This run uses the IHP SG13G2 PDK with a modified .lib file. The gates' delay, capacitance and power values were changed, so the results differ from those of the original IHP SG13G2. The other PDK files (.lef, .gds, wire RC) are unchanged.

[src/rtl/cpu_pkg.sv]
// rtl/cpu_pkg.sv - shared types and constants for the jump-label table loader
// Purpose: label index/address types, loader FSM states, table geometry.
// Ports: none (package).
package cpu_pkg;

  localparam int IDX_W      = 4;
  localparam int ADDR_W     = 16;
  localparam int NUM_LABELS = 16;
  localparam logic [ADDR_W-1:0] MAX_ADDR = 16'd255;

  typedef logic [IDX_W-1:0]  label_idx_t;
  typedef logic [ADDR_W-1:0] jmp_addr_t;

  typedef enum logic [1:0] {
    IDLE  = 2'd0,
    CLEAR = 2'd1,
    LOAD  = 2'd2,
    DONE  = 2'd3
  } loader_state_e;

endpackage

[src/rtl/jump_label_loader_if.sv]
// rtl/jump_label_loader_if.sv - program-loader stream, status and lookup bundle
// Purpose: groups the label stream, load control/status and lookup port.
// Ports (signals): load_start, lbl_valid/lbl_ready/lbl_idx/lbl_addr/lbl_last,
//   busy, load_done, load_err, lookup_en/lookup_idx/lookup_addr/lookup_hit.
//   master = program loader / fetch side, slave = jump_label_loader.
interface jump_label_loader_if;
  import cpu_pkg::*;

  logic       load_start;
  logic       lbl_valid;
  logic       lbl_ready;
  label_idx_t lbl_idx;
  jmp_addr_t  lbl_addr;
  logic       lbl_last;
  logic       busy;
  logic       load_done;
  logic       load_err;
  logic       lookup_en;
  label_idx_t lookup_idx;
  jmp_addr_t  lookup_addr;
  logic       lookup_hit;

  modport master (
    output load_start, lbl_valid, lbl_idx, lbl_addr, lbl_last, lookup_en, lookup_idx,
    input  lbl_ready, busy, load_done, load_err, lookup_addr, lookup_hit
  );

  modport slave (
    input  load_start, lbl_valid, lbl_idx, lbl_addr, lbl_last, lookup_en, lookup_idx,
    output lbl_ready, busy, load_done, load_err, lookup_addr, lookup_hit
  );

endinterface

[src/rtl/label_table_ram.sv]
// rtl/label_table_ram.sv - 16-entry jump-target storage with valid bits
// Purpose: single write port, combinational valid probe (duplicate check),
//   registered lookup port gated by rd_allow.
// Ports: clk, rst_n; we/wr_idx/wr_addr/wr_valid write port;
//   chk_idx -> chk_valid; rd_en/rd_idx/rd_allow -> rd_addr/rd_hit (1-cycle).
module label_table_ram
  import cpu_pkg::*;
(
  input  logic       clk,
  input  logic       rst_n,
  input  logic       we,
  input  label_idx_t wr_idx,
  input  jmp_addr_t  wr_addr,
  input  logic       wr_valid,
  input  label_idx_t chk_idx,
  output logic       chk_valid,
  input  logic       rd_en,
  input  label_idx_t rd_idx,
  input  logic       rd_allow,
  output jmp_addr_t  rd_addr,
  output logic       rd_hit
);

  jmp_addr_t             mem [NUM_LABELS];
  logic [NUM_LABELS-1:0] valid;
  logic                  rd_hit_d;

  // Address storage carries no reset so it can map onto RAM; validity
  // lives in flops and is the only thing reset clears.
  always_ff @(posedge clk) begin
    if (we) mem[wr_idx] <= wr_addr;
  end

  always_ff @(posedge clk or negedge rst_n) begin
    if (!rst_n)  valid <= '0;
    else if (we) valid[wr_idx] <= wr_valid;
  end

  assign chk_valid = valid[chk_idx];
  assign rd_hit_d  = valid[rd_idx] & rd_allow;

  always_ff @(posedge clk or negedge rst_n) begin
    if (!rst_n) begin
      rd_addr <= '0;
      rd_hit  <= 1'b0;
    end else if (rd_en) begin
      rd_hit  <= rd_hit_d;
      rd_addr <= rd_hit_d ? mem[rd_idx] : '0;
    end
  end

endmodule

[src/rtl/jump_label_loader.sv]
// rtl/jump_label_loader.sv - runtime loader for the CPU jump-label table
// Purpose: clears the table, accepts (index, address) pairs, tracks
//   duplicate/range errors per load, serves registered lookups when idle.
// Ports: clk, rst_n (async, active-low); bus (jump_label_loader_if.slave).
module jump_label_loader
  import cpu_pkg::*;
(
  input  logic                  clk,
  input  logic                  rst_n,
  jump_label_loader_if.slave    bus
);

  loader_state_e state;
  label_idx_t    clr_cnt;
  logic          lbl_ready_q;
  logic          busy_q;
  logic          load_done_q;
  logic          load_err_q;

  logic          xfer;
  logic          dup;
  logic          range_err;
  logic          we;
  label_idx_t    wr_idx;
  jmp_addr_t     wr_addr;
  logic          wr_valid;

  assign xfer      = (state == LOAD) & bus.lbl_valid & lbl_ready_q;
  assign range_err = bus.lbl_addr > MAX_ADDR;

  // CLEAR and LOAD share the single write port; they never overlap.
  always_comb begin
    we       = 1'b0;
    wr_idx   = bus.lbl_idx;
    wr_addr  = bus.lbl_addr;
    wr_valid = 1'b1;
    if (state == CLEAR) begin
      we       = 1'b1;
      wr_idx   = clr_cnt;
      wr_addr  = '0;
      wr_valid = 1'b0;
    end else if (xfer && !dup && !range_err) begin
      we = 1'b1;
    end
  end

  always_ff @(posedge clk or negedge rst_n) begin
    if (!rst_n) begin
      state       <= IDLE;
      clr_cnt     <= '0;
      lbl_ready_q <= 1'b0;
      busy_q      <= 1'b0;
      load_done_q <= 1'b0;
      load_err_q  <= 1'b0;
    end else begin
      load_done_q <= 1'b0;
      case (state)
        IDLE: begin
          if (bus.load_start) begin
            state      <= CLEAR;
            clr_cnt    <= '0;
            load_err_q <= 1'b0;
            busy_q     <= 1'b1;
          end
        end
        CLEAR: begin
          clr_cnt <= clr_cnt + 1'b1;
          if (clr_cnt == label_idx_t'(NUM_LABELS - 1)) begin
            state       <= LOAD;
            lbl_ready_q <= 1'b1;
          end
        end
        LOAD: begin
          if (xfer) begin
            if (dup || range_err) load_err_q <= 1'b1;
            if (bus.lbl_last) begin
              state       <= DONE;
              lbl_ready_q <= 1'b0;
              busy_q      <= 1'b0;
              load_done_q <= 1'b1;
            end
          end
        end
        DONE: begin
          state <= IDLE;
        end
        default: state <= IDLE;
      endcase
    end
  end

  label_table_ram u_table (
    .clk       (clk),
    .rst_n     (rst_n),
    .we        (we),
    .wr_idx    (wr_idx),
    .wr_addr   (wr_addr),
    .wr_valid  (wr_valid),
    .chk_idx   (bus.lbl_idx),
    .chk_valid (dup),
    .rd_en     (bus.lookup_en),
    .rd_idx    (bus.lookup_idx),
    .rd_allow  (state == IDLE),
    .rd_addr   (bus.lookup_addr),
    .rd_hit    (bus.lookup_hit)
  );

  assign bus.lbl_ready = lbl_ready_q;
  assign bus.busy      = busy_q;
  assign bus.load_done = load_done_q;
  assign bus.load_err  = load_err_q;

endmodule

[src/flat_wrapper.sv]
// flat-port wrapper written by rule: the top's interface ports become plain ports
module jump_label_loader_flat import cpu_pkg::*;
  (clk, rst_n, bus_load_start, bus_lbl_valid, bus_lbl_idx, bus_lbl_addr, bus_lbl_last, bus_lookup_en, bus_lookup_idx, bus_lbl_ready, bus_busy, bus_load_done, bus_load_err, bus_lookup_addr, bus_lookup_hit);
  jump_label_loader_if bus_i ();
  input  logic clk;
  input  logic rst_n;
  input wire logic [$bits(bus_i.load_start)-1:0] bus_load_start;
  input wire logic [$bits(bus_i.lbl_valid)-1:0] bus_lbl_valid;
  input wire logic [$bits(bus_i.lbl_idx)-1:0] bus_lbl_idx;
  input wire logic [$bits(bus_i.lbl_addr)-1:0] bus_lbl_addr;
  input wire logic [$bits(bus_i.lbl_last)-1:0] bus_lbl_last;
  input wire logic [$bits(bus_i.lookup_en)-1:0] bus_lookup_en;
  input wire logic [$bits(bus_i.lookup_idx)-1:0] bus_lookup_idx;
  output wire logic [$bits(bus_i.lbl_ready)-1:0] bus_lbl_ready;
  output wire logic [$bits(bus_i.busy)-1:0] bus_busy;
  output wire logic [$bits(bus_i.load_done)-1:0] bus_load_done;
  output wire logic [$bits(bus_i.load_err)-1:0] bus_load_err;
  output wire logic [$bits(bus_i.lookup_addr)-1:0] bus_lookup_addr;
  output wire logic [$bits(bus_i.lookup_hit)-1:0] bus_lookup_hit;
  assign bus_i.load_start = bus_load_start;
  assign bus_i.lbl_valid = bus_lbl_valid;
  assign bus_i.lbl_idx = bus_lbl_idx;
  assign bus_i.lbl_addr = bus_lbl_addr;
  assign bus_i.lbl_last = bus_lbl_last;
  assign bus_i.lookup_en = bus_lookup_en;
  assign bus_i.lookup_idx = bus_lookup_idx;
  assign bus_lbl_ready = bus_i.lbl_ready;
  assign bus_busy = bus_i.busy;
  assign bus_load_done = bus_i.load_done;
  assign bus_load_err = bus_i.load_err;
  assign bus_lookup_addr = bus_i.lookup_addr;
  assign bus_lookup_hit = bus_i.lookup_hit;
  jump_label_loader u_core (.clk(clk), .rst_n(rst_n), .bus(bus_i));
endmodule
[config.mk]
export PLATFORM = ihp-sg13g2
export DESIGN_NAME = jump_label_loader_flat
export DESIGN_NICKNAME = d
export VERILOG_FILES = /design/src/rtl/cpu_pkg.sv /design/src/rtl/jump_label_loader_if.sv /design/src/rtl/label_table_ram.sv /design/src/rtl/jump_label_loader.sv /design/src/flat_wrapper.sv
export SDC_FILE = /design/constraint.sdc
export NUM_CORES = 1
export LEC_CHECK = 0
export ABC_CLOCK_PERIOD_IN_PS = 1550
export BUFFER_PORTS_ARGS = -buffer_cell sg13g2_buf_2
export CORE_UTILIZATION = 56
export CTS_CLUSTER_DIAMETER = 150
export CTS_CLUSTER_SIZE = 6
export DETAILED_ROUTE_END_ITERATION = 8
export LIB_FILES = /design/modified/sg13g2_stdcell_typ_1p20V_25C.lib
export MAX_ROUTING_LAYER = Metal4
export PLACE_DENSITY = 0.78
export SYNTH_ARGS = -nofsm -noshare
export SYNTH_HDL_FRONTEND = slang
export SYNTH_SLANG_ARGS = --single-unit
[constraint.sdc]
create_clock -name clk -period 1.55 [get_ports clk]
set_input_delay 0.31 -clock clk [delete_from_list [all_inputs] [get_ports clk]]
set_output_delay 0.31 -clock clk [all_outputs]
set_load 0.1 [all_outputs]
[ihp-sg13g2_excerpts/config.mk]
# From ihp-sg13g2/config.mk (excerpt)
# The design's config.mk overrides what is set with ?=.
export DONT_USE_CELLS += \
sg13g2_lgcp_1 \
sg13g2_sighold \
sg13g2_slgcp_1 \
sg13g2_dfrbp_2
export MIN_ROUTING_LAYER    ?= Metal2
export MAX_ROUTING_LAYER    ?= Metal5
[ihp-sg13g2_excerpts/tech.lef]
# From ihp-sg13g2/lef/sg13g2_tech.lef (excerpt)
LAYER Metal2
  TYPE ROUTING ;
  DIRECTION VERTICAL ;
  PITCH 0.48 ;
  WIDTH 0.20 ;
END Metal2
LAYER Metal3
  TYPE ROUTING ;
  DIRECTION HORIZONTAL ;
  PITCH 0.42 ;
  WIDTH 0.20 ;
END Metal3
LAYER Metal4
  TYPE ROUTING ;
  DIRECTION VERTICAL ;
  PITCH 0.48 ;
  WIDTH 0.20 ;
END Metal4
LAYER Metal5
  TYPE ROUTING ;
  DIRECTION HORIZONTAL ;
  PITCH 0.42 ;
  WIDTH 0.20 ;
END Metal5
# From ihp-sg13g2/lef/sg13g2_stdcell.lef (excerpt)
SITE CoreSite
  CLASS CORE ;
  SIZE 0.48 BY 3.78 ;
END CoreSite
[ihp-sg13g2_excerpts/setRC.tcl]
# From ihp-sg13g2/setRC.tcl (excerpt)
# Resistance in kohm and capacitance in pF, per um of wire. Final timing uses extracted values instead.
set_layer_rc -layer Metal2 -resistance 2.53519E-03 -capacitance 1.69121E-04
set_layer_rc -layer Metal3 -resistance 1.54329E-03 -capacitance 1.82832E-04
set_layer_rc -layer Metal4 -resistance 6.31424E-04 -capacitance 1.66454E-04
set_layer_rc -layer Metal5 -resistance 6.84051E-04 -capacitance 8.57431E-05
set_wire_rc -signal -resistance 2.07259E-03 -capacitance 1.73072E-04
set_wire_rc -clock -resistance 2.48603E-03 -capacitance 1.44812E-04
[ihp-sg13g2_excerpts/modified/cells.lib]
/* modified .lib (not the original values) */
/* Excerpt of the modified library that the flow read. Cells: for some kinds of gate, the type with
   the most instances after synthesis of the first run. Some cells of the worst setup path after
   synthesis of the first run are included. Delay tables are given for some arcs of that path, cut
   to the rows and columns near its slews and loads. Of an arc's conditions, only those that set its
   delay on the path are kept. Further tables are examples, with their first few index points only.
   Everything else is left out. */
/* /design/modified/sg13g2_stdcell_typ_1p20V_25C.lib (modified) */
library (sg13g2_stdcell_typ_1p20V_25C) {
  delay_model : table_lookup;
  capacitive_load_unit (1,pf);
  leakage_power_unit : "1pW";
  time_unit : "1ns";
  voltage_unit : "1V";
  nom_voltage : 1.2;
  power_lut_template (POWER_7x7ds1) {
    variable_1 : input_transition_time;
    variable_2 : total_output_net_capacitance;
  }
  lu_table_template (TIMING_DELAY_7x7ds1) {
    variable_1 : input_net_transition;
    variable_2 : total_output_net_capacitance;
  }
  power_lut_template (passive_POWER_7x1ds1) {
    variable_1 : input_transition_time;
  }
  cell (sg13g2_a22oi_1) {
    area : 10.8486;
    cell_leakage_power : 286.062;
    pin (Y) {
      direction : "output";
      function : "!((A1*A2)+(B1*B2))";
      max_capacitance : 0.3;
      timing () {
        related_pin : "A1";
        timing_sense : negative_unate;
        timing_type : combinational;
        cell_rise (TIMING_DELAY_7x7ds1) {
          index_1 ("0.0186, 0.0966");
          index_2 ("0.001, 0.0234, 0.039");
          values ( \
            "0.0465048, 0.159573, 0.237137", \
            "0.0705441, 0.188216, 0.266101" \
          );
        }
      }
    }
    pin (A1) {
      direction : "input";
      capacitance : 0.00316568;
      rise_capacitance : 0.00314218;
      fall_capacitance : 0.00318918;
    }
    pin (A2) {
      direction : "input";
      capacitance : 0.0031576;
      rise_capacitance : 0.00321;
      fall_capacitance : 0.00310522;
    }
    pin (B1) {
      direction : "input";
      capacitance : 0.00309863;
      rise_capacitance : 0.00323855;
      fall_capacitance : 0.00295871;
    }
    pin (B2) {
      direction : "input";
      capacitance : 0.0030757;
      rise_capacitance : 0.00314037;
      fall_capacitance : 0.00301104;
    }
  }
  cell (sg13g2_and2_1) {
    area : 9.072;
    cell_leakage_power : 155.499;
    pin (X) {
      direction : "output";
      function : "(A*B)";
      max_capacitance : 0.3;
      timing () {
        related_pin : "A";
        timing_sense : positive_unate;
        timing_type : combinational;
        cell_rise (TIMING_DELAY_7x7ds1) {
          index_1 ("0.0186, 0.0966");
          index_2 ("0.001, 0.0234");
          values ( \
            "0.0397785, 0.0810492", \
            "0.0590923, 0.100947" \
          );
        }
      }
    }
    pin (A) {
      direction : "input";
      capacitance : 0.00305107;
      rise_capacitance : 0.00305324;
      fall_capacitance : 0.00304889;
    }
    pin (B) {
      direction : "input";
      capacitance : 0.00304334;
      rise_capacitance : 0.0031074;
      fall_capacitance : 0.00297929;
    }
  }
  cell (sg13g2_buf_1) {
    area : 7.2576;
    cell_leakage_power : 176.507;
    pin (X) {
      direction : "output";
      function : "A";
      max_capacitance : 0.3;
    }
    pin (A) {
      direction : "input";
      capacitance : 0.00264817;
      rise_capacitance : 0.00268249;
      fall_capacitance : 0.00261384;
    }
  }
  cell (sg13g2_buf_8) {
    area : 23.5872;
    pin (X) {
      direction : "output";
      function : "A";
      max_capacitance : 2.4;
      timing () {
        related_pin : "A";
        timing_sense : positive_unate;
        timing_type : combinational;
        cell_rise (TIMING_DELAY_7x7ds1) {
          index_1 ("0.174, 0.3294");
          index_2 ("0.001, 0.1872, 0.312");
          values ( \
            "0.0958036, 0.157347, 0.192683", \
            "0.124614, 0.189772, 0.224822" \
          );
        }
      }
    }
    pin (A) {
      direction : "input";
      capacitance : 0.010022;
      rise_capacitance : 0.0101894;
      fall_capacitance : 0.00985458;
    }
  }
  cell (sg13g2_dfrbpq_1) {
    area : 48.9888;
    cell_leakage_power : 643.25;
    pin (Q) {
      direction : "output";
      function : "IQ";
      max_capacitance : 0.3;
      timing () {
        related_pin : "CLK";
        timing_sense : non_unate;
        timing_type : rising_edge;
        cell_rise (TIMING_DELAY_7x7ds1) {
          index_1 ("0.0186, 0.0966");
          index_2 ("0.0648, 0.108, 0.18, 0.3");
          values ( \
            "0.353579, 0.479098, 0.688234, 1.03663", \
            "0.393378, 0.51898, 0.72825, 1.07733" \
          );
        }
      }
    }
    pin (CLK) {
      direction : "input";
      capacitance : 0.00299125;
      rise_capacitance : 0.0032069;
      fall_capacitance : 0.00273967;
      internal_power () {
        rise_power (passive_POWER_7x1ds1) {
          index_1 ("0.0186, 0.0966");
          values ( \
            "0.0113782, 0.0109803" \
          );
        }
      }
    }
    pin (D) {
      direction : "input";
      capacitance : 0.00153319;
      rise_capacitance : 0.00152229;
      fall_capacitance : 0.0015441;
    }
    pin (RESET_B) {
      direction : "input";
      capacitance : 0.00549359;
      rise_capacitance : 0.00550432;
      fall_capacitance : 0.00548465;
    }
    ff (IQ,IQN) {
      clear : "RESET_B'";
      clocked_on : "CLK";
      next_state : "D";
    }
  }
  cell (sg13g2_inv_1) {
    area : 5.4432;
    cell_leakage_power : 83.1642;
    pin (Y) {
      direction : "output";
      function : "!(A)";
      max_capacitance : 0.3;
      timing () {
        related_pin : "A";
        timing_sense : negative_unate;
        timing_type : combinational;
        cell_rise (TIMING_DELAY_7x7ds1) {
          index_1 ("0.0186, 0.0966, 0.174");
          index_2 ("0.001, 0.0234, 0.039");
          values ( \
            "0.020976, 0.0865948, 0.1307", \
            "0.0406301, 0.129927, 0.175789", \
            "0.0504485, 0.164251, 0.215462" \
          );
        }
      }
    }
    pin (A) {
      direction : "input";
      capacitance : 0.00306817;
      rise_capacitance : 0.00312354;
      fall_capacitance : 0.00301281;
    }
  }
  cell (sg13g2_mux2_1) {
    area : 18.144;
    cell_leakage_power : 273.436;
    pin (X) {
      direction : "output";
      function : "(!S*A0)+(S*A1)";
      max_capacitance : 0.3;
      timing () {
        related_pin : "S";
        timing_sense : negative_unate;
        timing_type : combinational;
        when : "(A0 * !A1)";
        cell_fall (TIMING_DELAY_7x7ds1) {
          index_1 ("0.0186, 0.0966, 0.174");
          index_2 ("0.001, 0.0234, 0.039");
          values ( \
            "0.144151, 0.212871, 0.250443", \
            "0.178872, 0.247517, 0.285216", \
            "0.200997, 0.269519, 0.307373" \
          );
        }
      }
    }
    pin (A0) {
      direction : "input";
      capacitance : 0.00358691;
      rise_capacitance : 0.00364168;
      fall_capacitance : 0.00353212;
    }
    pin (A1) {
      direction : "input";
      capacitance : 0.00372115;
      rise_capacitance : 0.0037757;
      fall_capacitance : 0.00366659;
    }
    pin (S) {
      direction : "input";
      capacitance : 0.0065149;
      rise_capacitance : 0.0065746;
      fall_capacitance : 0.0064552;
    }
  }
  cell (sg13g2_nand2_1) {
    area : 7.2576;
    cell_leakage_power : 169.803;
    pin (Y) {
      direction : "output";
      function : "!(A*B)";
      max_capacitance : 0.3;
      timing () {
        related_pin : "B";
        timing_sense : negative_unate;
        timing_type : combinational;
        cell_fall (TIMING_DELAY_7x7ds1) {
          index_1 ("0.3294, 0.6408");
          index_2 ("0.001, 0.0234");
          values ( \
            "0.0886398, 0.237683", \
            "0.112056, 0.314203" \
          );
        }
      }
      internal_power () {
        related_pin : "B";
        rise_power (POWER_7x7ds1) {
          index_1 ("0.0186, 0.0966, 0.174");
          index_2 ("0.001, 0.0234");
          values ( \
            "0.0035294, 0.00379634", \
            "0.00325338, 0.00355004", \
            "0.00346387, 0.00343846" \
          );
        }
      }
    }
    pin (A) {
      direction : "input";
      capacitance : 0.00320338;
      rise_capacitance : 0.00324968;
      fall_capacitance : 0.00315708;
    }
    pin (B) {
      direction : "input";
      capacitance : 0.00330571;
      rise_capacitance : 0.00343659;
      fall_capacitance : 0.00317482;
    }
  }
  cell (sg13g2_nor2b_1) {
    area : 9.072;
    cell_leakage_power : 158.915;
    pin (Y) {
      direction : "output";
      function : "!(A+!B_N)";
      max_capacitance : 0.3;
    }
    pin (A) {
      direction : "input";
      capacitance : 0.00333277;
      rise_capacitance : 0.00341701;
      fall_capacitance : 0.00324852;
    }
    pin (B_N) {
      direction : "input";
      capacitance : 0.00258316;
      rise_capacitance : 0.00261759;
      fall_capacitance : 0.00254874;
    }
  }
  cell (sg13g2_nor3_2) {
    area : 16.3296;
    pin (Y) {
      direction : "output";
      function : "!(A+B+C)";
      max_capacitance : 0.6;
      timing () {
        related_pin : "A";
        timing_sense : negative_unate;
        timing_type : combinational;
        cell_rise (TIMING_DELAY_7x7ds1) {
          index_1 ("0.0186, 0.0966");
          index_2 ("0.001, 0.0468, 0.078");
          values ( \
            "0.0642348, 0.252552, 0.378883", \
            "0.0872992, 0.277721, 0.404509" \
          );
        }
      }
    }
    pin (A) {
      direction : "input";
      capacitance : 0.00656605;
      rise_capacitance : 0.00649106;
      fall_capacitance : 0.00664104;
    }
    pin (B) {
      direction : "input";
      capacitance : 0.00655705;
      rise_capacitance : 0.00655517;
      fall_capacitance : 0.00655892;
    }
    pin (C) {
      direction : "input";
      capacitance : 0.00635191;
      rise_capacitance : 0.00654719;
      fall_capacitance : 0.00615662;
    }
  }
  cell (sg13g2_o21ai_1) {
    area : 9.072;
    cell_leakage_power : 154.501;
    pin (Y) {
      direction : "output";
      function : "!((A1+A2)*B1)";
      max_capacitance : 0.3;
      timing () {
        related_pin : "A1";
        timing_sense : negative_unate;
        timing_type : combinational;
        cell_rise (TIMING_DELAY_7x7ds1) {
          index_1 ("0.0186, 0.0966, 0.174");
          index_2 ("0.001, 0.0234");
          values ( \
            "0.0360944, 0.120759", \
            "0.0514881, 0.138257", \
            "0.0614974, 0.153233" \
          );
        }
      }
      internal_power () {
        related_pin : "B1";
        rise_power (POWER_7x7ds1) {
          index_1 ("0.0186, 0.0966, 0.174");
          index_2 ("0.001, 0.0234");
          values ( \
            "0.00300348, 0.00391429", \
            "0.00273149, 0.00349569", \
            "0.00299445, 0.00323915" \
          );
        }
      }
    }
    pin (A1) {
      direction : "input";
      capacitance : 0.00407958;
      rise_capacitance : 0.00419166;
      fall_capacitance : 0.00396749;
    }
    pin (A2) {
      direction : "input";
      capacitance : 0.00404213;
      rise_capacitance : 0.00426832;
      fall_capacitance : 0.00381593;
    }
    pin (B1) {
      direction : "input";
      capacitance : 0.00388365;
      rise_capacitance : 0.00399254;
      fall_capacitance : 0.00377476;
    }
  }
  cell (sg13g2_or4_1) {
    area : 14.5152;
    cell_leakage_power : 145.208;
    pin (X) {
      direction : "output";
      function : "(A+B+C+D)";
      max_capacitance : 0.3;
      timing () {
        related_pin : "D";
        timing_sense : positive_unate;
        timing_type : combinational;
        cell_fall (TIMING_DELAY_7x7ds1) {
          index_1 ("0.0966, 0.174");
          index_2 ("0.001, 0.0234");
          values ( \
            "0.169908, 0.258725", \
            "0.194359, 0.283583" \
          );
        }
      }
    }
    pin (A) {
      direction : "input";
      capacitance : 0.00295015;
      rise_capacitance : 0.00296516;
      fall_capacitance : 0.00293514;
    }
    pin (B) {
      direction : "input";
      capacitance : 0.00284675;
      rise_capacitance : 0.00288676;
      fall_capacitance : 0.00280675;
    }
    pin (C) {
      direction : "input";
      capacitance : 0.0028094;
      rise_capacitance : 0.00286752;
      fall_capacitance : 0.0027513;
    }
    pin (D) {
      direction : "input";
      capacitance : 0.00271581;
      rise_capacitance : 0.00283469;
      fall_capacitance : 0.00259693;
    }
  }
  cell (sg13g2_tiehi) {
    area : 7.2576;
    cell_leakage_power : 61.5501;
    pin (L_HI) {
      direction : "output";
      function : "1";
    }
  }
}
The following results are with the modified .lib, not the original.
# [Word level (Yosys, flattened, before mapping)]
# Memories as Yosys holds them, arrays and structs flattened.
# Cells that the tools add are included.
[classes] n_lt_le_gt_ge=5 mux=35 reduce_logical=15 bitwise_logic=3 n_eq_ne=9 n_addsub=1
[ops] operator="16-bit two-way mux" n=2
[ops] operator="1-bit two-way mux" n=18
[ops] operator="16-bit bitwise mux" n=1
[ops] operator="16-bit by 8-bit greater-than comparator with 1-bit output (second input constant)" n=1
[ops] operator="4-bit AND reduction" n=4
[ops] operator="4-bit by 5-bit less-than comparator with 1-bit output (second input constant)" n=3
[ops] operator="1-bit binary-select mux with 4-bit select" n=2
[ops] operator="2-bit two-way mux" n=4
[ops] operator="4-bit two-way mux" n=2
[ops] operator="2-bit inequality test (second input constant)" n=4
[ops] operator="2-bit one-hot mux with 4 select lines" n=1
[ops] operator="4-bit one-hot mux with 2 select lines" n=1
[ops] operator="1-bit one-hot mux with 2 select lines" n=3
[ops] operator="2-bit nonzero test" n=3
[ops] operator="4-bit by 1-bit adder with 4-bit output (second input constant)" n=1
[ops] operator="1-bit demux with 4-bit select" n=1
[ops] operator="2-bit equality test (second input constant)" n=2
[ops] operator="4-bit equality test (second input constant)" n=1
[ops] operator="4-bit by 1-bit greater-or-equal comparator with 1-bit output (second input constant)" n=1
[ops] operator="1-bit bitwise AND" n=3
[ops] operator="1-bit logical AND" n=3
[ops] operator="2-bit by 1-bit equality test with 1-bit output (second input constant)" n=1
[ops] operator="1-bit logical NOT" n=2
[ops] operator="2-bit logical NOT" n=1
[ops] operator="3 further kinds" n=3
[word_totals] mem_bits_rw=256 mem_count=1 ff_bits=43
[memory_table] memory="u_core.u_table.mem" depth=16 width=16 read_ports=1 rd_ports_with_merged_regs=0 wr=1 line_no="label_table_ram.sv:24" text="jmp_addr_t mem [NUM_LABELS];"

# [Longest topological paths before layout]
# Gate-level depths: netlist of the first run.
[logic_depth] ltp_word=9 depth_mapped=9 mapped_depth_nobuf=6

# [By module]
# A second synthesis of the first run with hierarchy kept.
[unflattened] cells_unflattened=958 hier_area_um2=26167.2
[by_module_without_submodules] mod="label_table_ram" instances=1 area_per_inst_um2=24949.8 seq_area_each_um2=14157.8 cells_per_inst=874
[by_module_without_submodules] mod="jump_label_loader" instances=1 area_per_inst_um2=1217.5 seq_area_each_um2=489.9 cells_per_inst=84

# [Worst setup path after synthesis of the first run]
# No wires, ideal clock.
[synth_path] kind="flip-flop to flip-flop" startpoint="register u_core.lbl_ready_q, in the netlist u_core.bus.lbl_ready" endpoint="memory u_core.u_table.mem[5][6] in the netlist's numbering" synth_period_minus_slack_ns=1.594 stages_incl_launch_ff=8 n_path_buf=2 required_time_ns=1.421 arrival_ns=1.465 path_slack_ns=-0.044 path_cell_list="dfrbpq_1 > nand2_1 > or4_1 > or2_1 > buf_1 > nor3_2 > buf_8 > mux2_1"
[synth_between] elab_chain_cells=7
[synth_rtl] item="from (decl)" line_no="jump_label_loader.sv:15" text="logic lbl_ready_q;"
[synth_rtl] item="from (signal assigned)" line_no="jump_label_loader.sv:51" text="lbl_ready_q <= 1'b0;"
[synth_rtl] item="from (signal assigned)" line_no="jump_label_loader.sv:70" text="lbl_ready_q <= 1'b1;"
[synth_rtl] item="from (signal assigned)" line_no="jump_label_loader.sv:78" text="lbl_ready_q <= 1'b0;"
[synth_rtl] item="1-bit bitwise AND" line_no="jump_label_loader.sv:28" text="assign xfer = (state == LOAD) & bus.lbl_valid & lbl_ready_q;"
[synth_rtl] item="1-bit logical AND (2 in series)" line_no="jump_label_loader.sv:42" text="end else if (xfer && !dup && !range_err) begin"
[synth_rtl] item="1-bit two-way mux" line_no="jump_label_loader.sv:42"
[synth_rtl] item="1-bit two-way mux" line_no="jump_label_loader.sv:37" text="if (state == CLEAR) begin"
[synth_rtl] item="1-bit two-way mux" line_no="label_table_ram.sv:31" text="if (we) mem[wr_idx] <= wr_addr;"
[synth_rtl] item="1-bit two-way mux (implied by the code)" line_no="label_table_ram.sv:31"
[synth_rtl] item="to (decl)" line_no="label_table_ram.sv:24"
# Every way passes these cells.

# [Final worst setup path of the first run]
[layout_path] startpoint="register u_core.state[1]" endpoint="memory u_core.u_table.mem[15][7] in the netlist's numbering"
[layout_between] elab_chain_cells=9 elab_cells_between_ends=12 classes_between="eq/ne: 2; mux: 6; bitwise: 2; reduce/logical: 2"
[layout_rtl] item="from (decl)" line_no="jump_label_loader.sv:13" text="loader_state_e state;"
[layout_rtl] item="from (signal assigned)" line_no="jump_label_loader.sv:49" text="state <= IDLE;"
[layout_rtl] item="from (signal assigned)" line_no="jump_label_loader.sv:60" text="state <= CLEAR;"
[layout_rtl] item="from (signal assigned)" line_no="jump_label_loader.sv:69" text="state <= LOAD;"
[layout_rtl] item="2-bit equality test" line_no="jump_label_loader.sv:28"
[layout_rtl] item="1-bit bitwise AND (2 in series)" line_no="jump_label_loader.sv:28"
[layout_rtl] item="1-bit logical AND (2 in series)" line_no="jump_label_loader.sv:42"
[layout_rtl] item="1-bit two-way mux" line_no="jump_label_loader.sv:42"
[layout_rtl] item="1-bit two-way mux" line_no="jump_label_loader.sv:37"
[layout_rtl] item="1-bit two-way mux" line_no="label_table_ram.sv:31"
[layout_rtl] item="1-bit two-way mux (implied by the code)" line_no="label_table_ram.sv:31"
# Several ways; a longest one is shown, not always the timed one.

# [Cells and area after synthesis of the first run, for the excerpt's cell types]
[synth_cells_by_type] cell_type="dfrbpq_1" n=299 area_um2=14647.7
[synth_cells_by_type] cell_type="nand2_1" n=241 area_um2=1749.1
[synth_cells_by_type] cell_type="o21ai_1" n=177 area_um2=1605.7
[synth_cells_by_type] cell_type="buf_1" n=110 area_um2=798.3
[synth_cells_by_type] cell_type="mux2_1" n=87 area_um2=1578.5
[synth_cells_by_type] cell_type="a22oi_1" n=74 area_um2=802.8
[synth_cells_by_type] cell_type="nor2b_1" n=71 area_um2=644.1
[synth_cells_by_type] cell_type="inv_1" n=58 area_um2=315.7
[synth_cells_by_type] cell_type="and2_1" n=34 area_um2=308.4
[synth_cells_by_type] cell_type="or4_1" n=6 area_um2=87.1
[synth_cells_by_type] cell_type="buf_8" n=3 area_um2=70.8
[synth_cells_by_type] cell_type="nor3_2" n=3 area_um2=49.0
[synth_cells_by_type] cell_type="tiehi" n=1 area_um2=7.3
[synth_cells_by_type] cell_type="types not in the excerpt (21)" n=369 area_um2=5688.1
[synth_cells_by_type] cell_type="total" n=1533 area_um2=28352.6

# [Slew, load and delay along the worst setup path after synthesis of the first run]
# No wires, ideal clock.
[synth_path_start] kind="flip-flop to flip-flop" launch_clock_arrival_ns=0.0000
[synth_path_arcs] cell_type="dfrbpq_1" pins="CLK->Q" edges="rise->rise" in_slew_ns=0.0000 output_load_pF=0.1126 cell_delay_ns=0.4829
[synth_path_arcs] cell_type="nand2_1" pins="B->Y" edges="rise->fall" in_slew_ns=0.4838 output_load_pF=0.0058 cell_delay_ns=0.1382
[synth_path_arcs] cell_type="or4_1" pins="D->X" edges="fall->fall" in_slew_ns=0.0972 output_load_pF=0.0052 cell_delay_ns=0.1866
[synth_path_arcs] cell_type="or2_1" pins="B->X" edges="fall->fall" in_slew_ns=0.0500 output_load_pF=0.0026 cell_delay_ns=0.1056
[synth_path_arcs] cell_type="buf_1" pins="A->X" edges="fall->fall" in_slew_ns=0.0280 output_load_pF=0.0221 cell_delay_ns=0.0882
[synth_path_arcs] cell_type="nor3_2" pins="A->Y" edges="fall->rise" in_slew_ns=0.0617 output_load_pF=0.0299 cell_delay_ns=0.1966
[synth_path_arcs] cell_type="buf_8" pins="A->X" edges="rise->rise" in_slew_ns=0.2038 output_load_pF=0.0403 cell_delay_ns=0.1145
[synth_path_arcs] cell_type="mux2_1" pins="S->X" edges="rise->fall" in_slew_ns=0.0335 output_load_pF=0.0015 cell_delay_ns=0.1524
[synth_path_end] arrival_ns=1.4650 required_time_ns=1.4212 path_slack_ns=-0.0438

The following results are with the modified .lib, not the original.
==> impl_results.md, run 1 <==
- I/O Pins: 51
- Final Cycle Share: 0.957
- Slowest stage delay, CP: around 0.28 ns
- Area leader, netlist: dfrbpq_1
- Lkg Pwr: around 1500 nW
- Sw Ratio: 0.224
- Share of layout cells above drive strength 1: 0.113
- Max-slew violations: 0
- Initial antenna violation count: 0
- Tightest Pin Transition: roughly 0.36 ns
- Gr usage total: 0.165
- Cells along the critical path: nand2b_2 > buf_2 > buf_2 > buf_1 > buf_1 > nand4_1 > nor3_1 > a22oi_1 > o21ai_1
- Max-Cap Viols: 0
- Clk buf depth: 3
- Diode count: 0
- Clock share of power: 0.377
- Cell variety after synth: 34
- Worst hold slack: between 0.2 and 0.25 ns
- Max-fanout violation count: 0
- WL final: approximately 63000 um
- Worst vdd ir: ~27 mV
- CP endpoint kind: register
- Switching power: approximately 6.4 mW
- CP arrival: 1.63 ns
- Placer Congestion: 0.659
- Setup CP Type: reg2reg
- Max Used Layer: Metal4
- Slowest library cell on the worst path: dfrbpq_1
- Flop pwr share: 0.419
- Top FF cell, synth: dfrbpq_1
- CTS tree: built
- Clk sinks: about 300
- Setup_tns: 0 ns
- Post-Syn Instances: about 1500
- CP bufs+invs: 4
- Time the worst path needs with I/O delays and setup: about 1.5 ns
- CTS Buf Count: roughly 60
- CTS clock-pin slew for the worst setup and hold paths: 0.02 ns
- Synth cell count leaders: dfrbpq_1, nand2_1, o21ai_1
- Endpoints failing setup: 0
- Post-CTS Hold Fix Bufs: 0
- H-tree Lvls: 3
- Seq/Total Area, Yosys: 0.517
- Average vias per placed instance: ~6.5
- Share of the synthesized area in the top cell type: 0.517
- Setup crit start kind: register
- Vias: 13300
- Initial DRT Pass Iterations: 5
- Metal3 wire len: 27600 um
- Largest net degree at the start of global routing: 9
- Initial drt markers: just under 1000
- Area contributors post-synth: dfrbpq_1, mux4_1, nand2_1
- Gr ovfl total: 0
- Worst setup margin: between 0.06 and 0.07 ns
- Chip Width: about 260 um
- Taps Inserted: 0
- Starting density of the core: 0.566
- Status: finished, final reports clean
- Nets: 2072
- Worst-Skew Late Latency: between 0.2 and 0.3 ns
- First-pass GRT wire length: ~95000 um
- Fmax: about 670 MHz
- Avg Cell Area, Syn: roughly 18 um2
- Layout Cells excl Fill: between 2000 and 2500
- Syn-to-layout area delta: 24.1%
- Final Skew: 0.0159 ns
- Die H: ~260 um
- CORE AREA: about 50000 um2
- Post-route ant nets: 0
- Routed length per placed instance: around 30 um
- Most numerous cell in the Yosys netlist: dfrbpq_1
- Combinational power share: 0.205
- Placed Cells: between 1500 and 2000
- Required time of the critical path: 1.69 ns
- Port Buf Inserts: 50
- Top cell family by delay on the critical path: buffers and inverters
- Routed Metal2 length: 31900 um
- Post-DP HPWL: a little under 50000 um
- Worst hold path class: in2reg
- WL Metal4: approximately 3400 um
- Clk root buf: buf_8
- PwrDens: roughly 800 nW/um2
- Vias in the first global route: roughly 13000
- Final hold vios: 0
- Slew Limit Headroom: 0.856
- CP max FO: 8
- Die area: approximately 68000 um2
- Synth warn: 1
- Dpl ws: -0.0969 ns
- Number of synthesized register bits: between 200 and 300
- Number of remaining DRC errors: 0
- Int Power: roughly 22 mW
- Cell area after synthesis: between 20000 and 30000 um2
- Row count: 59
==> logic make-up (layout without fill, tap and decap cells) <==
kind of cell,Yosys count,count (layout),share of synthesized area
AO/OA/AOI/OAI,298,298,0.100
buffers and inverters,203,467,0.0551
flip-flops,299,299,0.517
multiplexers,156,156,0.148
other,1,256,0.000256
AND/OR/NAND/NOR,576,576,0.180
==> layout by cell type, fill, tap and decap left out, drive strengths merged <==
master	Yosys	routed
tiehi	1	256
nand4	17	17
or2	2	2
a21oi	46	46
a21o	1	1
a22oi	74	74
nand2	242	242
nand3b	5	5
buf	144	407
nand2b	23	23
mux2	87	87
or3	5	5
dfrbpq	299	299
nor3	53	53
and3	25	25
nand3	28	28
inv	59	60
nor2b	72	72
o21ai	177	177
or4	6	6
and2	34	34
mux4	69	69
nor2	13	13
nor4	51	51
==> final timing paths <==
check / slack [ns] / cells past startpoint / endpoint / start
worst max register to register: 0.07 / 9 / u_core.u_table.mem[15][7]$_DFFE_PP_ / u_core.state[1]$_DFFE_PN0P_
worst max-delay path: 0.07 / 9 / u_core.u_table.mem[15][7]$_DFFE_PP_ / u_core.state[1]$_DFFE_PN0P_
max in group asynchronous: 0.85 / 3 / u_core.u_table.valid[12]$_DFFE_PN0P_ / rst_n
worst min-delay path: 0.22 / 3 / u_core.state[0]$_DFFE_PN0P_ / bus_load_start
worst min register to register: 0.25 / 1 / u_core.u_table.mem[0][8]$_DFFE_PP_ / u_core.u_table.mem[0][8]$_DFFE_PP_
min in group asynchronous: 0.30 / 1 / u_core.u_table.rd_addr[0]$_DFFE_PN0P_ / rst_n
==> metrics by stage <==
stage	utilization	power [mW]	instance area, um2
after floorplan	-	16.0	30200
after global placement	0.646	17.5	32400
after detailed placement	0.646	17.6	32400
after CTS	0.702	28.4	35200
after global routing	0.703	29.2	35200
final	0.703	28.5	35200
==> per-layer routing <==
metal   global-route usage  vias to the layer above
Metal1                   -                     6540
Metal4             0.00420                        0
Metal5                   -                        -
Metal2               0.302                     6159
Metal3               0.185                      566
==> flip-flops by register name, summed over array words and instances, names as in the netlist <==
name,count
u_core.u_table.mem,256
u_core.u_table.rd_addr,16
u_core.u_table.valid,16
u_core.clr_cnt,4
u_core.state,2
u_core.bus.busy,1
u_core.bus.lbl_ready,1
u_core.bus.load_done,1
u_core.bus.load_err,1
u_core.u_table.rd_hit,1
==> final cells by class <==
type | count | area [um2]
Timing Repair Buffer | 337 | 3420
Sequential cell | 299 | 14600
Multi-Input combinational cell | 1030 | 12200
Fill cell | 2188 | 14900
Clock inverter | 1 | 5.44
Clock buffer | 70 | 2790
Inverter | 59 | 323
Tie cell | 256 | 1860
==> worst min-delay path: stages <==
cell     delay, ns
buf_2         0.06
o21ai_1       0.05
a22oi_1       0.04
==> repair_timing <==
item / CTS / global route
resized for setup: 0 / 6
setup endpoints to repair: 0 / 131
setup buffers: 0 / 2
hold endpoints to repair: 0 / 0
==> power by group through the flow <==
stage | Sequential (mW) | Combinational, mW | Clock [mW]
final | 11.9 | 5.84 | 10.7
after global routing | 12.0 | 6.20 | 11.0
after CTS | 11.9 | 5.70 | 10.7
after detailed placement | 12.0 | 5.65 | 0
after global placement | 12.0 | 5.49 | 0
after floorplan | 12.1 | 3.87 | 0
Note: power is estimated with default switching activity, not from simulation.
==> run 2: changes to the inputs <==
--- a/config.mk
+++ b/config.mk
@@ -6,11 +6,11 @@
 export NUM_CORES = 1
 export LEC_CHECK = 0
 export ABC_CLOCK_PERIOD_IN_PS = 1550
-export BUFFER_PORTS_ARGS = -buffer_cell sg13g2_buf_2
-export CORE_UTILIZATION = 56
+export CORE_UTILIZATION = 57
 export CTS_CLUSTER_DIAMETER = 150
 export CTS_CLUSTER_SIZE = 6
 export DETAILED_ROUTE_END_ITERATION = 8
+export DONT_BUFFER_PORTS = 1
 export LIB_FILES = /design/modified/sg13g2_stdcell_typ_1p20V_25C.lib
 export MAX_ROUTING_LAYER = Metal4
 export PLACE_DENSITY = 0.78
The following results are with the modified .lib, not the original.
==> run 2 against run 1 <==
  * Non-clock buffer count is 134 lower
  * Routed wire length is 1.2% lower
  * Critical path depth is 1 lower
  * Via count is 4.4% lower
  * Fmax is 1.1% lower
  * Worst setup slack worse by 0.016 ns
  * Largest power group unchanged
  * Core utilization is 1.5 points lower
  * Sequential share of layout area is 2.0 points higher
  * Clock-buffer cell count stayed put
==> impl_results.md, run 2 (same netlist as run 1, synthesis figures left out) <==
- Status: finished, final reports clean (unchanged)
- Number of remaining DRC errors: 0 (unchanged)
- Initial drt markers: 870 (was 989)
- CORE AREA: 48800 um2 (was 50100 um2)
- Max-fanout violation count: 0 (unchanged)
- Max FFs per register: 256 (unchanged)
- Post-CTS Hold Fix Bufs: 0 (unchanged)
- Syn-to-layout area delta: 18.4% (was 24.1%)
- Vias in the first global route: 12800 (was 13000)
- Required time of the critical path: 1.69 ns (about the same)
- Worst hold path class: in2reg (unchanged)
- Row count: 58 (was 59)
- Post-route ant nets: 0 (unchanged)
- Routed length per placed instance: 32.4 um (was 30.7 um)
- Final Cycle Share: 0.968 (was 0.957)
- Fill cell count: 2127 (was 2188)
- Chip Width: 258 um (was 260 um)
- CP bufs+invs: 3 (was 4)
- CP endpoint kind: register (unchanged)
- Endpoint, Worst Hold: u_core.u_table.rd_hit$_DFFE_PN0P_ (was u_core.state[0]$_DFFE_PN0P_)
- WL final: 62200 um (was 62900 um)
- Average vias per placed instance: 6.61 (was 6.46)
- Setup crit start kind: register (unchanged)
- Die area: 66600 um2 (was 67600 um2)
- Unrepaired setup endpoints after global routing: yes
- Setup_tns: 0 ns (unchanged)
- Die H: 258 um (was 260 um)
- FF-to-FF setup slack: 0.05 ns (was 0.07 ns)
- R2r startpoint: u_core.state[0]$_DFFE_PN0P_ (was u_core.state[1]$_DFFE_PN0P_)
- Worst vdd ir: 10.3 mV (was 26.9 mV)
- Port Buf Inserts: 0 (was 50)
- Hold path cells: 1 (was 3)
- Slew Limit Headroom: 0.807 (was 0.856)
- Final Skew: 0.0102 ns (was 0.0159 ns)
- Taps Inserted: 0 (unchanged)
- Top cell family by delay on the critical path: buffers and inverters (unchanged)
- Max-Cap Viols: 0 (unchanged)
- Biggest register: u_core.u_table.mem (unchanged)
- Initial DRT Pass Iterations: 5 (unchanged)
- First-pass GRT wire length: 94300 um (was 94800 um)
- Final hold vios: 0 (unchanged)
- Vias: 12700 (was 13300)
- Crit. Startpoint: u_core.state[0]$_DFFE_PN0P_ (was u_core.state[1]$_DFFE_PN0P_)
- Time the worst path needs with I/O delays and setup: 1.50 ns (was 1.48 ns)
- CTS tree: built (unchanged)
- Tightest Pin Transition: 0.483 ns (was 0.361 ns)
- Worst-Skew Late Latency: 0.28 ns (about the same)
- Post-DP HPWL: 46000 um (was 48400 um)
- Initial antenna violation count: 0 (unchanged)
- CP max FO: 8 (unchanged)
- H-tree Lvls: 3 (unchanged)
- Largest regs: u_core.u_table.mem x256, u_core.u_table.rd_addr x16, u_core.u_table.valid x16 (unchanged)
- Slowest stage delay, CP: 0.26 ns (was 0.28 ns)
- Setup CP Type: reg2reg (unchanged)
- CP arrival: 1.64 ns (was 1.63 ns)
- PwrDens: 834 nW/um2 (was 810 nW/um2)
- CTS Buf Count: 59 (unchanged)
- Nets: 1938 (was 2072)
- Diode count: 0 (unchanged)
- Reg2Reg Depth: 8 (was 9)
- Clk root buf: buf_8 (unchanged)
- Clk buf depth: 3 (unchanged)
- CTS clock-pin slew for the worst setup and hold paths: 0.02 ns (about the same)
- Starting density of the core: 0.581 (was 0.566)
- Placer Congestion: 0.657 (was 0.659)
- I/O Pins: 51 (unchanged)
- Gr usage total: 0.168 (was 0.165)
- Worst hold slack: 0.105 ns (was 0.216 ns)
- Share of layout cells above drive strength 1: 0.0725 (was 0.113)
- Fmax: 667 MHz (was 674 MHz)
- Slowest library cell on the worst path: dfrbpq_1 (unchanged)
- Largest net degree at the start of global routing: 68 (was 9)
- Gr ovfl total: 0 (unchanged)
- Cells along the critical path: nor2b_1 > buf_2 > mux2_1 > nand2_1 > buf_2 > buf_2 > nand2_1 > o21ai_1 (was nand2b_2 > buf_2 > buf_2 > buf_1 > buf_1 > nand4_1 > nor3_1 > a22oi_1 > o21ai_1)
- Lkg Pwr: 1440 nW (was 1470 nW)
- Worst hold path startpoint: bus_lookup_en (was bus_load_start)
- RR Endpoint: u_core.u_table.mem[10][9]$_DFFE_PP_ (was u_core.u_table.mem[15][7]$_DFFE_PP_)
- Max-slew violations: 0 (unchanged)
- Clk sinks: 299 (unchanged)
- Endpoints failing setup: 0 (unchanged)
- Most frequent cells in the layout: dfrbpq_1, tiehi, nand2_1, o21ai_1, buf_1 (was dfrbpq_1, tiehi, nand2_1, buf_1, o21ai_1)
- Worst path most repeated cell: buf_2
- Commonest non-fill, non-tap cell in the layout: dfrbpq_1 (unchanged)
==> run 2: changes by cell type in the layout (fill, tap and decap cells not counted) <==
cell | before | now
nand2_1 | 239 | 241
inv_1 | 59 | 57
nand2b_2 | 2 | 1
nand2_2 | 3 | 1
buf_1 | 189 | 146
buf_4 | 32 | 17
inv_2 | 1 | 3
buf_2 | 85 | 37
nand2b_1 | 21 | 22
buf_8 | 45 | 17
==> run 2: worst max-delay path by stage <==
stage                                                       to  slack, ns  depth (start not counted)
after floorplan             u_core.u_table.mem[5][6]$_DFFE_PP_       0.03                          8
after global placement     u_core.u_table.mem[9][15]$_DFFE_PP_       0.02                          7
after detailed placement   u_core.u_table.mem[14][9]$_DFFE_PP_      -0.04                          9
after CTS                 u_core.u_table.mem[11][11]$_DFFE_PP_       0.06                          9
after global routing       u_core.u_table.mem[10][9]$_DFFE_PP_     -0.005                          8
final                      u_core.u_table.mem[10][9]$_DFFE_PP_       0.05                          8
==> run 2: cell type report <==
| class | count | area (um2) | share of cell area |
|---|---|---|---|
| multi-input combinational | 1030 | 12100 | 0.362 |
| clock buffer | 70 | 2790 | 0.0831 |
| sequential | 299 | 14600 | 0.436 |
| clock inverter | 1 | 5.44 | 0.000162 |
| tie | 256 | 1860 | 0.0554 |
| inverter | 59 | 327 | 0.00973 |
| timing repair buffer | 203 | 1790 | 0.0535 |
==> run 2: what timing repair did <==
action                                  CTS  global route
setup buffers                             0             1
resized for setup                         0             5
endpoints found under the hold margin     0             0
endpoints found under the setup margin    0            35
==> run 2: metal layers <==
layer | part of all wire | GRT usage | up-vias | wire length [um]
Metal1 | - | - | 6254 | -
Metal2 | 0.48 | 0.289 | 5876 | 29900
Metal5 | 0 | - | - | 0
Metal3 | 0.45 | 0.200 | 551 | 28300
Metal4 | 0.064 | 0.00726 | 0 | 3970
==> run 2: power by group <==
| group | total, mW | internal [mW] | switching, mW |
|---|---|---|---|
| logic | 5.03 | 2.43 | 2.60 |
| registers | 12.2 | 11.5 | 0.751 |
| clock network | 10.8 | 7.95 | 2.81 |
| total | 28.0 | 21.8 | 6.16 |
==> run 2: stage by stage <==
stage	area, um2	util	power, mW	cells	worst slack [ns]
2_1_floorplan	30200	-	16.0	1788	0.0307
3_3_place_gp	30700	0.630	17.0	1845	0.0222
3_5_place_dp	30800	0.630	17.2	1846	-0.0432
4_1_cts	33500	0.687	27.9	1917	0.0559
5_1_grt	33600	0.687	28.7	1918	-0.00503
6_report	33600	0.687	28.0	1918	0.0499
==> run 3: changes to the inputs <==
--- a/config.mk
+++ b/config.mk
@@ -5,15 +5,16 @@
 export SDC_FILE = /design/constraint.sdc
 export NUM_CORES = 1
 export LEC_CHECK = 0
+export ABC_AREA = 1
 export ABC_CLOCK_PERIOD_IN_PS = 1550
-export CORE_UTILIZATION = 57
+export CORE_UTILIZATION = 56
 export CTS_CLUSTER_DIAMETER = 150
 export CTS_CLUSTER_SIZE = 6
 export DETAILED_ROUTE_END_ITERATION = 8
 export DONT_BUFFER_PORTS = 1
 export LIB_FILES = /design/modified/sg13g2_stdcell_typ_1p20V_25C.lib
 export MAX_ROUTING_LAYER = Metal4
-export PLACE_DENSITY = 0.78
+export PLACE_DENSITY = 0.77
 export SYNTH_ARGS = -nofsm -noshare
 export SYNTH_HDL_FRONTEND = slang
 export SYNTH_SLANG_ARGS = --single-unit
The following results are with the modified .lib, not the original.
==> run 3 against run 2 <==
  * Combinational power increased by 20%
  * Routed wire length decreased by 17%
  * First-iteration DRC count increased by 7.9%
  * Clock skew decreased by 0.00068 ns
  * Critical endpoint is now u_core.u_table.mem[11][8]$_DFFE_PP_
  * Sequential share of layout area increased by 5.0 points
  * Largest power group unchanged
  * Clock-buffer cell count decreased by 5
  * Worst setup slack improved by 0.033 ns
==> impl_results.md, run 3 <==
- Most numerous cell in the Yosys netlist: o21ai_1 (was dfrbpq_1)
- Lkg Pwr: 1240 nW (was 1440 nW)
- Average vias per placed instance: 6.14 (was 6.61)
- Synth warn: 1 (unchanged)
- Die H: 247 um (was 258 um)
- Syn-to-layout area delta: 19.8% (was 18.4%)
- Chip Width: 247 um (was 258 um)
- Avg Cell Area, Syn: 16.4 um2 (was 18.5 um2)
- Top cell family by delay on the critical path: simple AND/OR/NAND/NOR gates (was buffers and inverters)
- Post CTS Setup Buffer Count: 0 (unchanged)
- Endpoints failing setup: 0 (unchanged)
- Initial drt markers: 939 (was 870)
- Clk buf depth: 3 (unchanged)
- CP bufs+invs: 6 (was 3)
- Synth cell count leaders: o21ai_1, dfrbpq_1, a21oi_1 (was dfrbpq_1, nand2_1, o21ai_1)
- PwrDens: 1040 nW/um2 (was 834 nW/um2)
- Area leader, netlist: dfrbpq_1 (unchanged)
- Status: finished, final reports clean (unchanged)
- Fill cell count: 2075 (was 2127)
- Dpl ws: 0.0507 ns (was -0.0432 ns)
- Worst hold path class: in2reg (unchanged)
- Time the worst path needs with I/O delays and setup: 1.47 ns (was 1.50 ns)
- Nets: 1919 (was 1938)
- Number of synthesized register bits: 299 (unchanged)
- First-pass GRT wire length: 80400 um (was 94300 um)
- Max-fanout violation count: 0 (unchanged)
- Gr usage total: 0.154 (was 0.168)
- CTS tree: built (unchanged)
- WL Metal4: 2490 um (was 3970 um)
- R2r startpoint: u_core.state[0]$_DFFE_PN0P_ (unchanged)
- Initial antenna violation count: 0 (unchanged)
- Fin area: 30100 um2 (was 33600 um2)
- CTS Buf Count: 59 (unchanged)
- Slowest stage delay, CP: 0.21 ns (was 0.26 ns)
- Post-CTS resize count: 0 (unchanged)
- Cell area after synthesis: 25100 um2 (was 28400 um2)
- Number of remaining DRC errors: 0 (unchanged)
- Port Buf Inserts: 0 (unchanged)
- H-tree Lvls: 3 (unchanged)
- Diode count: 0 (unchanged)
- Reg area: 14600 um2 (about the same)
- Crit path depth: 11 (was 8)
- Post-place instance area: 27400 um2 (was 30800 um2)
- Clk root buf: buf_8 (unchanged)
- Cells along the critical path: inv_2 > nor2_2 > inv_4 > buf_2 > a21oi_2 > inv_1 > nor2_2 > inv_4 > buf_1 > nor2_2 > nor2_1 (was nor2b_1 > buf_2 > mux2_1 > nand2_1 > buf_2 > buf_2 > nand2_1 > o21ai_1)
- Worst path most repeated cell: nor2_2 (was buf_2)
- Routed length per placed instance: 27.1 um (was 32.4 um)
- Placer Congestion: 0.662 (was 0.657)
- Post-route ant nets: 0 (unchanged)
- Seq/Total Area, Yosys: 0.583 (was 0.517)
- Slowest library cell on the worst path: dfrbpq_1 (unchanged)
- Worst-Skew Late Latency: 0.28 ns (about the same)
- Die area: 61000 um2 (was 66600 um2)
- Biggest register: u_core.u_table.mem (unchanged)
- Fmax: 682 MHz (was 667 MHz)
- Starting density of the core: 0.573 (was 0.581)
- CP endpoint kind: register (unchanged)
- CP max FO: 8 (unchanged)
- Routed Metal2 length: 26700 um (was 29900 um)
- Final Skew: 0.00949 ns (was 0.0102 ns)
- Max FFs per register: 256 (unchanged)
- Initial DRT Pass Iterations: 5 (unchanged)
- Multi-input gate area: 8790 um2 (was 12100 um2)
- Setup crit start kind: register (unchanged)
- Crit. Startpoint: u_core.state[0]$_DFFE_PN0P_ (unchanged)
- WL final: 51400 um (was 62200 um)
- Share of layout cells above drive strength 1: 0.0787 (was 0.0725)
- Top FF cell, synth: dfrbpq_1 (unchanged)
- Vias in the first global route: 11600 (was 12800)
- I/O Pins: 51 (unchanged)
- Metal3 wire len: 22200 um (was 28300 um)
- Clk sinks: 299 (unchanged)
- CORE AREA: 43900 um2 (was 48800 um2)
- Total power draw: 31.2 mW (was 28.0 mW)
- Hold path cells: 1 (unchanged)
- Cell variety after synth: 26 (was 34)
- Taps Inserted: 0 (unchanged)
- Largest regs: u_core.u_table.mem x256, u_core.u_table.rd_addr x16, u_core.u_table.valid x16 (unchanged)
- Max-slew violations: 0 (unchanged)
- Area contributors post-synth: dfrbpq_1, o21ai_1, a21oi_1 (was dfrbpq_1, mux4_1, nand2_1)
- Largest net degree at the start of global routing: 110 (was 68)
- Most frequent cells in the layout: o21ai_1, dfrbpq_1, tiehi, a21oi_1, inv_1 (was dfrbpq_1, tiehi, nand2_1, o21ai_1, buf_1)
- Unrepaired setup endpoints after global routing: no (was yes)
- Reg2Reg Depth: 11 (was 8)
- Worst setup margin: 0.0829 ns (was 0.0499 ns)
- Final Cycle Share: 0.947 (was 0.968)
- Max-Cap Viols: 0 (unchanged)
- Setup CP Type: reg2reg (unchanged)
- Post-DP HPWL: 36600 um (was 46000 um)
- Tightest Pin Transition: 0.540 ns (was 0.483 ns)
- Post-Syn Instances: 1536 (was 1533)
- Setup_tns: 0 ns (unchanged)
- Share of the synthesized area in the top cell type: 0.583 (was 0.517)
- Post-CTS Hold Fix Bufs: 0 (unchanged)
- Row count: 55 (was 58)
- CP arrival: 1.61 ns (was 1.64 ns)
- Worst hold path startpoint: bus_lookup_en (unchanged)
- Final hold vios: 0 (unchanged)
- CTS clock-pin slew for the worst setup and hold paths: 0.02 ns (about the same)
- Commonest non-fill, non-tap cell in the layout: o21ai_1 (was dfrbpq_1)
- Required time of the critical path: 1.69 ns (about the same)
- Vias: 11600 (was 12700)
- Worst vdd ir: 24.3 mV (was 10.3 mV)
- Slew Limit Headroom: 0.785 (was 0.807)
- Gr ovfl total: 0 (unchanged)
## run 3: cell count changes after synthesis, sizes merged, moves of 23 or more
cell,delta
inv,+69
nor4,-50
nand3,-23
nor2,+85
mux4,-69
nand2,-120
o21ai,+313
and2,+62
buf,-30
nor2b,-72
mux2,-83
a22oi,-70
a21oi,+89
and3,-23
## run 3: through the flow
stage          utilization  instances  hold slack, ns
2_1_floorplan            -       1791           0.244
3_3_place_gp         0.623       1828           0.251
3_5_place_dp         0.623       1828           0.252
4_1_cts              0.686       1894          0.0772
5_1_grt              0.686       1894          0.0752
6_report             0.686       1894           0.106
## run 3: final cells by class
class,instances,area share
multi-input cells,994,0.292
tie cells,256,0.0617
inverters,128,0.0242
clock inverters,1,0.000181
clock buffers,65,0.0914
repair buffers,151,0.0446
flip-flops and latches,299,0.486
## run 3: cells by family after synthesis
| group | synth area share |
|---|---|
| flops | 0.583 |
| buf+inv | 0.0676 |
| mux | 0.00289 |
| other cells | 0.000289 |
| simple gates | 0.116 |
| compound gates | 0.230 |
## run 3: routing by layer
layer | vias to the layer above | global-route usage | share of wire
Metal5 | - | - | 0
Metal1 | 5862 | - | -
Metal2 | 5400 | 0.286 | 0.52
Metal3 | 375 | 0.169 | 0.43
Metal4 | 0 | 0.00221 | 0.048
## run 3: power breakdown
part,total [mW],internal [mW],switching (mW)
registers,14.5,13.6,0.916
clock network,10.6,7.90,2.72
logic,6.05,2.14,3.91
total,31.2,23.6,7.54
## run 3: path summary, 6_finish.rpt
| kind | slack, ns | endpoint |
|---|---|---|
| min in group asynchronous | 0.14 | u_core.u_table.rd_addr[3]$_DFFE_PN0P_ |
| max in group asynchronous | 1.36 | u_core.u_table.rd_addr[10]$_DFFE_PN0P_ |
| hold reg to reg | 0.26 | u_core.u_table.mem[8][12]$_DFFE_PP_ |
| setup / recovery | 0.08 | u_core.u_table.mem[11][8]$_DFFE_PP_ |
| setup reg to reg | 0.08 | u_core.u_table.mem[11][8]$_DFFE_PP_ |
| hold / removal | 0.11 | u_core.u_table.rd_hit$_DFFE_PN0P_ |
## run 3: worst reg2reg max path, stage delays in order (launching register included)
cell	delay, ns
dfrbpq_1	0.21
inv_2	0.05
nor2_2	0.08
inv_4	0.05
buf_2	0.10
a21oi_2	0.11
inv_1	0.09
nor2_2	0.19
inv_4	0.10
buf_1	0.09
nor2_2	0.19
nor2_1	0.08
